==> src/rtl/tartaruga_pkg.sv <==
// Shared pipeline types for the tartaruga core: instruction fields,
// execute->mem and mem->writeback bundles, and the mem-stage FSM states.
package tartaruga_pkg;

  typedef enum logic [1:0] {
    MEM_NONE,
    MEM_LOAD,
    MEM_STORE
  } mem_op_t;

  typedef enum logic [1:0] {
    BYTE,
    HALF,
    WORD
  } mem_size_t;

  typedef struct packed {
    logic [31:0] raw;
    mem_op_t     mem_op;
    mem_size_t   mem_size;
    logic        mem_unsigned;
  } instr_t;

  localparam instr_t INSTR_NOP = '{
    raw:          32'h0000_0013,
    mem_op:       MEM_NONE,
    mem_size:     WORD,
    mem_unsigned: 1'b0
  };

  typedef struct packed {
    logic        valid;
    instr_t      instr;
    logic [31:0] result;
    logic [31:0] data_rs2;
    logic        branch_taken;
  } exe_to_mem_t;

  typedef struct packed {
    logic        valid;
    instr_t      instr;
    logic [31:0] result;
    logic        exc_misaligned;
  } mem_to_wb_t;

  typedef enum logic [1:0] {
    IDLE,
    WAIT_GNT,
    WAIT_RSP
  } mem_state_t;

endpackage

==> src/rtl/mem_stage_if.sv <==
// Data-memory bus: req/gnt request phase, rvalid response phase.
interface mem_stage_if #(
  parameter int ADDR_W = 32,
  parameter int DATA_W = 32
);
  logic              req;
  logic              we;
  logic [ADDR_W-1:0] addr;
  logic [3:0]        be;
  logic [DATA_W-1:0] wdata;
  logic              gnt;
  logic              rvalid;
  logic [DATA_W-1:0] rdata;

  modport master (
    output req, we, addr, be, wdata,
    input  gnt, rvalid, rdata
  );

  modport slave (
    input  req, we, addr, be, wdata,
    output gnt, rvalid, rdata
  );
endinterface

==> src/rtl/mem_stage_align.sv <==
// Byte-lane steering: store byte enables / replicated data, load
// alignment and extension. Misaligned offsets are folded down.
module mem_align
  import tartaruga_pkg::*;
(
  input  mem_size_t   size,
  input  logic [1:0]  off,
  input  logic        is_unsigned,
  input  logic [31:0] rs2,
  input  logic [31:0] rdata,
  output logic [3:0]  be,
  output logic [31:0] wdata,
  output logic [31:0] ldata,
  output logic        misal
);
  logic [1:0]  eff;
  logic [31:0] sh;

  always_comb begin
    eff   = off;
    be    = 4'b0000;
    wdata = rs2;
    misal = 1'b0;
    unique case (1'b1)
      size == BYTE: begin
        be    = 4'b0001 << off;
        wdata = {4{rs2[7:0]}};
      end
      size == HALF: begin
        eff   = {off[1], 1'b0};
        be    = 4'b0011 << eff;
        wdata = {2{rs2[15:0]}};
        misal = off[0];
      end
      default: begin
        eff   = 2'b00;
        be    = 4'b1111;
        misal = |off;
      end
    endcase

    sh    = rdata >> {eff, 3'b000};
    ldata = sh;
    unique case (1'b1)
      size == BYTE:
        ldata = {{24{~is_unsigned & sh[7]}}, sh[7:0]};
      size == HALF:
        ldata = {{16{~is_unsigned & sh[15]}}, sh[15:0]};
      default:
        ldata = sh;
    endcase
  end
endmodule

==> src/rtl/mem_stage.sv <==
// Memory-access stage. Define MEM_MISALIGN_EXC_EN to trap misaligned
// accesses instead of silently aligning them.
module mem_stage
  import tartaruga_pkg::*;
#(
  parameter int ADDR_W = 32,
  parameter int DATA_W = 32
) (
  input  logic        clk_i,
  input  logic        rstn_i,
  input  exe_to_mem_t exe_to_mem_i,
  output mem_to_wb_t  mem_to_wb_o,
  output logic        stall_o,
  mem_stage_if.master dmem
);
  mem_state_t  state_q, state_d;
  instr_t      lat_instr_q;
  logic [31:0] lat_addr_q, lat_rs2_q;

  instr_t      cur_instr;
  logic [31:0] cur_addr, cur_rs2;
  logic        is_idle, in_mem, misal, exc;
  logic        req, done;
  logic [3:0]  be;
  logic [31:0] wdata, ldata;

  assign is_idle = (state_q == IDLE);
  assign in_mem  = exe_to_mem_i.valid &&
                   exe_to_mem_i.instr.mem_op != MEM_NONE;

  // Once a request is out, the bus sees only the latched copy.
  assign cur_instr = is_idle ? exe_to_mem_i.instr    : lat_instr_q;
  assign cur_addr  = is_idle ? exe_to_mem_i.result   : lat_addr_q;
  assign cur_rs2   = is_idle ? exe_to_mem_i.data_rs2 : lat_rs2_q;

  mem_align u_align (
    .size        (cur_instr.mem_size),
    .off         (cur_addr[1:0]),
    .is_unsigned (cur_instr.mem_unsigned),
    .rs2         (cur_rs2),
    .rdata       (dmem.rdata[31:0]),
    .be          (be),
    .wdata       (wdata),
    .ldata       (ldata),
    .misal       (misal)
  );

`ifdef MEM_MISALIGN_EXC_EN
  assign exc = is_idle && in_mem && misal;
`else
  assign exc = 1'b0;
`endif

  logic unused_ok;
  assign unused_ok = ^{exe_to_mem_i.branch_taken, misal};

  always_comb begin
    state_d = state_q;
    req     = 1'b0;
    stall_o = 1'b0;
    done    = 1'b0;
    unique case (state_q)
      IDLE: begin
        if (in_mem && !exc) begin
          req = 1'b1;
          if (dmem.gnt && dmem.rvalid) begin
            done = 1'b1;
          end else begin
            stall_o = 1'b1;
            state_d = dmem.gnt ? WAIT_RSP : WAIT_GNT;
          end
        end
      end
      WAIT_GNT: begin
        req = 1'b1;
        if (dmem.gnt && dmem.rvalid) begin
          done    = 1'b1;
          state_d = IDLE;
        end else begin
          stall_o = 1'b1;
          if (dmem.gnt) state_d = WAIT_RSP;
        end
      end
      WAIT_RSP: begin
        if (dmem.rvalid) begin
          done    = 1'b1;
          state_d = IDLE;
        end else begin
          stall_o = 1'b1;
        end
      end
      default: state_d = IDLE;
    endcase
  end

  assign dmem.req   = req;
  assign dmem.we    = req && cur_instr.mem_op == MEM_STORE;
  assign dmem.addr  = req ? ADDR_W'({cur_addr[31:2], 2'b00}) : '0;
  assign dmem.be    = req ? be : 4'b0000;
  assign dmem.wdata = req ? DATA_W'(wdata) : '0;

  always_ff @(posedge clk_i or negedge rstn_i) begin
    if (!rstn_i) begin
      state_q     <= IDLE;
      lat_instr_q <= INSTR_NOP;
      lat_addr_q  <= '0;
      lat_rs2_q   <= '0;
    end else begin
      state_q <= state_d;
      if (is_idle && req) begin
        lat_instr_q <= exe_to_mem_i.instr;
        lat_addr_q  <= exe_to_mem_i.result;
        lat_rs2_q   <= exe_to_mem_i.data_rs2;
      end
    end
  end

  always_ff @(posedge clk_i or negedge rstn_i) begin
    if (!rstn_i) begin
      mem_to_wb_o <= '{valid: 1'b0, instr: INSTR_NOP,
                       result: '0, exc_misaligned: 1'b0};
    end else if (done) begin
      mem_to_wb_o.valid          <= 1'b1;
      mem_to_wb_o.instr          <= cur_instr;
      mem_to_wb_o.result         <=
        (cur_instr.mem_op == MEM_STORE) ? 32'h0 : ldata;
      mem_to_wb_o.exc_misaligned <= 1'b0;
    end else if (exc) begin
      mem_to_wb_o.valid          <= 1'b1;
      mem_to_wb_o.instr          <= exe_to_mem_i.instr;
      mem_to_wb_o.result         <= exe_to_mem_i.result;
      mem_to_wb_o.exc_misaligned <= 1'b1;
    end else if (is_idle && !in_mem) begin
      mem_to_wb_o.valid          <= exe_to_mem_i.valid;
      mem_to_wb_o.instr          <= exe_to_mem_i.instr;
      mem_to_wb_o.result         <= exe_to_mem_i.result;
      mem_to_wb_o.exc_misaligned <= 1'b0;
    end else begin
      mem_to_wb_o <= '{valid: 1'b0, instr: INSTR_NOP,
                       result: '0, exc_misaligned: 1'b0};
    end
  end
endmodule

==> src/flat_wrapper.sv <==
// flat-port wrapper written by rule: the top's interface ports become plain ports
module mem_stage_flat import tartaruga_pkg::*;
#(
  parameter int ADDR_W = 32,
  parameter int DATA_W = 32
)
  (clk_i, rstn_i, exe_to_mem_i, mem_to_wb_o, stall_o, dmem_req, dmem_we, dmem_addr, dmem_be, dmem_wdata, dmem_gnt, dmem_rvalid, dmem_rdata);
  mem_stage_if #(.ADDR_W(ADDR_W), .DATA_W(DATA_W)) dmem_i ();
  input  logic clk_i;
  input  logic rstn_i;
  input  exe_to_mem_t exe_to_mem_i;
  output mem_to_wb_t mem_to_wb_o;
  output logic stall_o;
  output wire logic [$bits(dmem_i.req)-1:0] dmem_req;
  output wire logic [$bits(dmem_i.we)-1:0] dmem_we;
  output wire logic [$bits(dmem_i.addr)-1:0] dmem_addr;
  output wire logic [$bits(dmem_i.be)-1:0] dmem_be;
  output wire logic [$bits(dmem_i.wdata)-1:0] dmem_wdata;
  input wire logic [$bits(dmem_i.gnt)-1:0] dmem_gnt;
  input wire logic [$bits(dmem_i.rvalid)-1:0] dmem_rvalid;
  input wire logic [$bits(dmem_i.rdata)-1:0] dmem_rdata;
  assign dmem_req = dmem_i.req;
  assign dmem_we = dmem_i.we;
  assign dmem_addr = dmem_i.addr;
  assign dmem_be = dmem_i.be;
  assign dmem_wdata = dmem_i.wdata;
  assign dmem_i.gnt = dmem_gnt;
  assign dmem_i.rvalid = dmem_rvalid;
  assign dmem_i.rdata = dmem_rdata;
  mem_stage #(.ADDR_W(ADDR_W), .DATA_W(DATA_W)) u_core (.clk_i(clk_i), .rstn_i(rstn_i), .exe_to_mem_i(exe_to_mem_i), .mem_to_wb_o(mem_to_wb_o), .stall_o(stall_o), .dmem(dmem_i));
endmodule
==> config.mk <==
export PLATFORM = ihp-sg13g2
export DESIGN_NAME = mem_stage_flat
export DESIGN_NICKNAME = d
export VERILOG_FILES = /design/src/rtl/tartaruga_pkg.sv /design/src/rtl/mem_stage_if.sv /design/src/rtl/mem_stage_align.sv /design/src/rtl/mem_stage.sv /design/src/flat_wrapper.sv
export SDC_FILE = /design/constraint.sdc
export NUM_CORES = 1
export LEC_CHECK = 0
export CAP_MARGIN = 10
export CORE_UTILIZATION = 61
export DETAILED_ROUTE_END_ITERATION = 6
export DONT_BUFFER_PORTS = 1
export PLACE_DENSITY = 0.83
export SLEW_MARGIN = 15
export SYNTH_ARGS = -nofsm -noshare
export SYNTH_HDL_FRONTEND = slang
export SYNTH_SLANG_ARGS = --single-unit
export TNS_END_PERCENT = 30
==> constraint.sdc <==
create_clock -name clk_i -period 1.8 [get_ports clk_i]
set_input_delay 0.09 -clock clk_i [delete_from_list [all_inputs] [get_ports clk_i]]
set_output_delay 0.09 -clock clk_i [all_outputs]
set_load 0.05 [all_outputs]
# Word-level counts from Yosys, hierarchy flattened
# Index checks and enable logic that the tools add are counted.
dict set report op_classes {
  n_eq_ne 8
  shifts 3
  muxes 30
  bitwise_logic 3
  n_reduce_logical 10
}
# cell n
set ops {}
lappend ops {{$mux 32} 5}
lappend ops {{$mux 71} 2}
lappend ops {{$pmux 32 s2} 2}
lappend ops {{$mux 37} 1}
lappend ops {{$shr 32x5->32} 1}
lappend ops {{$mux 2} 6}
lappend ops {{$pmux 4 s2} 1}
lappend ops {{$mux 1} 7}
lappend ops {{$ne 2x2->1 const B} 3}
lappend ops {{$pmux 1 s3} 2}
lappend ops {{$pmux 2 s3} 1}
lappend ops {{$logic_and 1x1->1} 5}
lappend ops {{$eq 2x1->1 const B} 2}
lappend ops {{$eq 2x2->1 const B} 2}
lappend ops {{$logic_not 2->1} 2}
lappend ops {{$mux 4} 1}
lappend ops {{$pmux 2 s2} 1}
lappend ops {{$reduce_and 4->1} 1}
lappend ops {{$shl 1x2->4 const A} 1}
lappend ops {{$shl 2x2->4 const A} 1}
lappend ops {{$ne 3x2->1 const B} 1}
lappend ops {{$and 1x1->1} 2}
lappend ops {{$pmux 1 s2} 1}
lappend ops {{$reduce_bool 2->1} 1}
lappend ops {{2 further kinds} 2}
dict set report word_totals {
  ff_bits 174
  output_inout_bits 142
  wordCells 68
}

# Longest topological paths before layout
dict set report depth {
  word_depth 9
  ltp_mapped 12
  depth_no_buf 6
}

# Hierarchy
# From an unflattened synthesis, not the netlist that was laid out.
dict set report hier_totals {
  hier_cells 914
  hier_area_um2 16543.5
}
# mod instances cells_per_inst area_each_um2
set modules_own_cells {}
lappend modules_own_cells {mem_stage 1 735 14578.6}
lappend modules_own_cells {mem_align 1 179 1964.9}

# Worst setup path after synthesis
# Ideal clock, no wire load.
dict set report synth_path {
  kind {flip-flop to output port}
  from {register u_core.state_q[0]}
  to {output dmem_be[1]}
  arrival_time_ps 1403
  required_time_ps 1710
  path_slack_ps 307
  stages_incl_launch_ff 9
  path_cell_list {dfrbpq_1 buf_8 or2_1 buf_4 mux2_1 buf_2 buf_1 nor2_1 nor3_1}
}
dict set report synth_between {
  elab_chain_len 5
  elab_cells_between_ends 11
}
# element line
set synth_lines {}
lappend synth_lines {{from (decl)} mem_stage.sv:16} ;# mem_state_t state_q, state_d;
lappend synth_lines {{from (signal assigned)} mem_stage.sv:109} ;# state_q <= state_d;
lappend synth_lines {{$logic_not 2->1} {mem_stage.sv:27, mem_stage.sv:62}}
lappend synth_lines {{$mux 32 or $mux 37 (tied branches)} {mem_stage.sv:33, mem_stage.sv:32}}
lappend synth_lines {{$shl 2x2->4 (tied with other cells)} mem_stage_align.sv:31} ;# be = 4'b0011 << eff;
lappend synth_lines {{$pmux 4 s2} mem_stage_align.sv:24} ;# unique case (1'b1)
lappend synth_lines {{$mux 4 *} mem_stage.sv:99} ;# assign dmem.be = req ? be : 4'b0000;
lappend synth_lines {{to (decl)} flat_wrapper.sv:17} ;# output wire logic [$bits(dmem_i.be)-1:0] dmem_be;
# Mark *: on every way between the ends. The rest lies on a longest branch, timed or not.

# Worst setup path after layout
dict set report layout_path {
  from {register u_core.lat_instr_q[2] (netlist bit)}
  to {output dmem_wdata[27]}
}
dict set report layout_between {
  elab_chain_len 4
  elab_cells_between_ends 5
}
# element line
set layout_lines {}
lappend layout_lines {{from (decl)} mem_stage.sv:17} ;# instr_t lat_instr_q;
lappend layout_lines {{from (signal assigned)} mem_stage.sv:111} ;# lat_instr_q <= exe_to_mem_i.instr;
lappend layout_lines {{$mux 37 *} mem_stage.sv:32} ;# assign cur_instr = is_idle ? exe_to_mem_i.instr : lat_instr_q;
lappend layout_lines {{$eq 2x1->1 or $logic_not 2->1 (tied branches)} {mem_stage_align.sv:29, mem_stage_align.sv:25}}
lappend layout_lines {{$pmux 32 s2 *} mem_stage_align.sv:24}
lappend layout_lines {{$mux 32 *} mem_stage.sv:100} ;# assign dmem.wdata = req ? DATA_W'(wdata) : '0;
lappend layout_lines {{to (decl)} flat_wrapper.sv:18} ;# output wire logic [$bits(dmem_i.wdata)-1:0] dmem_wdata;
# Marked as above.

==> results.md <==
* Crit Path Max Fanout at 8
* Syn Area/Cell at ~18 sq um
* Initial drt markers at slightly above 1,000
* Worst setup path startpoint: u_core.lat_instr_q[2]$_DFFE_PN1P_
* Starting Density at 0.618
* H-tree depth at 5
* Ranking of synthesized cells by area: dfrbpq_1 (54%), mux2_1 (16%), nand2_1 (9.0%)
* Synthesized area at approximately 16,000 sq um
* Chip Height at roughly 200 um
* Congestion Overflow GR at 0
* Max clock buf depth at 3
* CTS tree: built
* Yosys top cell by area: dfrbpq_1
* Final worst slack at approximately 0.015 ns
* Area Overhead vs Synth at 32.4%
* Global-route wire length before repair at approximately 64 mm
* YS warnings at 1
* Fin Setup TNS at 0 ns
* DIE WIDTH at roughly 200 um
* Final hold vios at roughly 130
* Syn Inst Count at 874
* Switch Pwr at around 3.4 mW
* Total track usage at 0.149
* Post-place setup slack at about 0.11 ns
* Dpl cell area at approximately 17,000 sq um
* Final worst-path cycle share at 0.992
* Primary FF master, synth: dfrbpq_1
* Vias at 8,406
* Total wire length at 45.8 mm
* Layout Nets at 1,292
* Final instance area at approximately 21,000 sq um
* Initial antenna violation count at 0
* P_leak at a little over 500 nW
* Switching Share at 0.255
* Max-slew violations at 0
* Pwr per Cell Area at approximately 640 nW/um^2
* Cell variety after synth at 26
* Vias per cell at 7.22
* # IOs at 281
* TritonCTS buffer count at 49
* Reg2reg start: u_core.state_q[0]$_DFFE_PN0P_
* Slew margin rel. at 0.831
* Worst Path Required at 1.71 ns
* Root Driver: buf_8
* Seq cells post-synth at 173
* Post-DP HPWL at 26.7 mm
* Num tapcells at 0
* Max-fanout violation count at 1
* Reg power frac at 0.506
* I/O Buffers at 0
* Inst Count DP at just under 1,000
* Worst EP arrival at ~1.7 ns
* DIE AREA at 38,300 sq um
* CP Launch Type: register
* Avg WL per Cell at around 39 um
* Combinational share of power at 0.198
* Final GP Congestion at roughly 0.60
* Final Hold Slack at -0.133 ns
* Register area share after synthesis at 0.539
* Failing checks: negative hold slack, max-fanout violations
* Non-filler cells, final at 1,164
* Clk slew on worst S/H paths at about 0.030 ns
* Core Area at 25,500 sq um
* Vias in the first global route at 7,980
* Area fraction of the dominant cell type after synthesis at 0.539
* Placement row count at 42
* Total inserted antenna cells at 0
* First-pass iteration count of the detailed router at 5
* Share of cells above drive strength 1 at 0.137
* Worst slew pin tran at roughly 0.42 ns
* Hold Crit Class: in2async
* Pwr Total at 13.4 mW
* Final Core Density at 0.818
* Finish-stage setup viols at 0
* Worst Setup End Kind: output pin
* Largest net degree at the start of global routing at 135
* Routed Antenna Nets at 0
* Cell Int Power at approximately 10 mW
* Min cycle time layout at 1.79 ns
* Fmax at around 560 MHz
* Run status: finished with violations
* Worst skew pair latency at about 0.37 ns
* Clk pwr share at 0.296
* Residual DRC at 0
* Worst VDD drop at ~14 mV
* Max Cap Viol at 0
* CTS sink cnt at 173
* Setup CP Type: reg2out
* Clock skew at just under 0.009 ns
[worst max-delay path: stages, from the launching register on]
cell and delay, ns:
dfrbpq_1 0.26, nand2b_1 0.11, o21ai_1 0.14, buf_2 0.13, buf_1 0.11, buf_2 0.16
nand2_1 0.16, a21oi_2 0.13, buf_8 0.12
[sequential cells by signal, indices dropped and copies added (netlist names)]
name,cells
u_core.mem_to_wb_o,70
u_core.lat_instr_q,37
u_core.lat_addr_q,32
u_core.lat_rs2_q,32
u_core.state_q,2
[cell usage in the layout, fill, tap and decap left out, types with 16 or more instances in the layout]
cell           instances
o21ai_1               38
buf_16                16
a21oi_1               77
a22oi_1               19
buf_2                 30
nor2_1                20
nand2_1              193
inv_1                 42
buf_8                 71
dfrbpq_1             171
buf_1                 94
mux2_1               138
dlygate4sd3_1        123
nand3_1               44
[cells by family after synthesis]
kind of cell           share of synthesized area
AOI/OAI and AO/OA                         0.0975
buffers and inverters                     0.0530
DFF                                        0.539
muxes                                      0.164
other                                   0.000461
and+or+nand+nor                            0.147
[power groups by stage]
stage	clock [mW]	combinational [mW]	sequential [mW]
after detailed placement	0	2.20	6.76
final	3.97	2.65	6.76
after global routing	4.15	2.78	6.81
after global placement	0	2.15	6.76
after CTS	3.93	2.44	6.74
after floorplan	0	1.57	6.66
[routing by layer]
| layer | part of all wire | GRT usage | routed length (um) | vias to the layer above |
|---|---|---|---|---|
| Metal3 | 0.40 | 0.208 | 18500 | 683 |
| Metal4 | 0.12 | 0.0204 | 5530 | 5 |
| Metal5 | 0.0016 | 0.00127 | 72 | - |
| Metal1 | - | - | - | 3666 |
| Metal2 | 0.47 | 0.391 | 21700 | 4052 |
[Yosys cell counts, types with 2 or more instances]
library cell,n
nand3b_1,2
buf_2,11
nand3_1,44
a21o_1,9
a21oi_1,91
inv_1,29
a221oi_1,2
dfrbpq_1,173
nor2b_1,2
and2_1,14
o21ai_1,38
nand2b_1,5
nor2_1,23
nand2_1,196
buf_1,55
or2_1,3
buf_8,5
mux2_1,142
nor3_1,5
a22oi_1,19
[cell type report]
cell class / instances / area [sq um]
Clock buffer: 49 / 1500
Multi-Input combinational cell: 598 / 6530
Inverter: 29 / 158
Timing Repair Buffer: 299 / 4060
Clock inverter: 13 / 70.8
Tie cell: 3 / 21.8
Sequential cell: 173 / 8480
Fill cell: 794 / 4630
[worst paths after layout]
path                       slack [ns]  cells past startpoint                                end
max in group asynchronous        0.61                      5   u_core.lat_rs2_q[11]$_DFFE_PN0P_
hold reg to reg                  0.30                      2   u_core.mem_to_wb_o[44]$_DFF_PN0_
setup / recovery                 0.01                      8                     dmem_wdata[27]
setup reg to reg                 0.05                      8   u_core.mem_to_wb_o[19]$_DFF_PN0_
min in group clk_i               0.03                      3    u_core.mem_to_wb_o[1]$_DFF_PN0_
hold / removal                  -0.13                      0  u_core.lat_addr_q[23]$_DFFE_PN0P_
[repair_timing]
item,in CTS,in global routing
pin swaps,1,4
cloned,0,0
hold buffers,123,0
setup buffers,2,9
hold endpoints to repair,212,0
endpoints found under the setup margin,38,67
gates resized for setup,18,38
(Power assumes the default switching activity.)
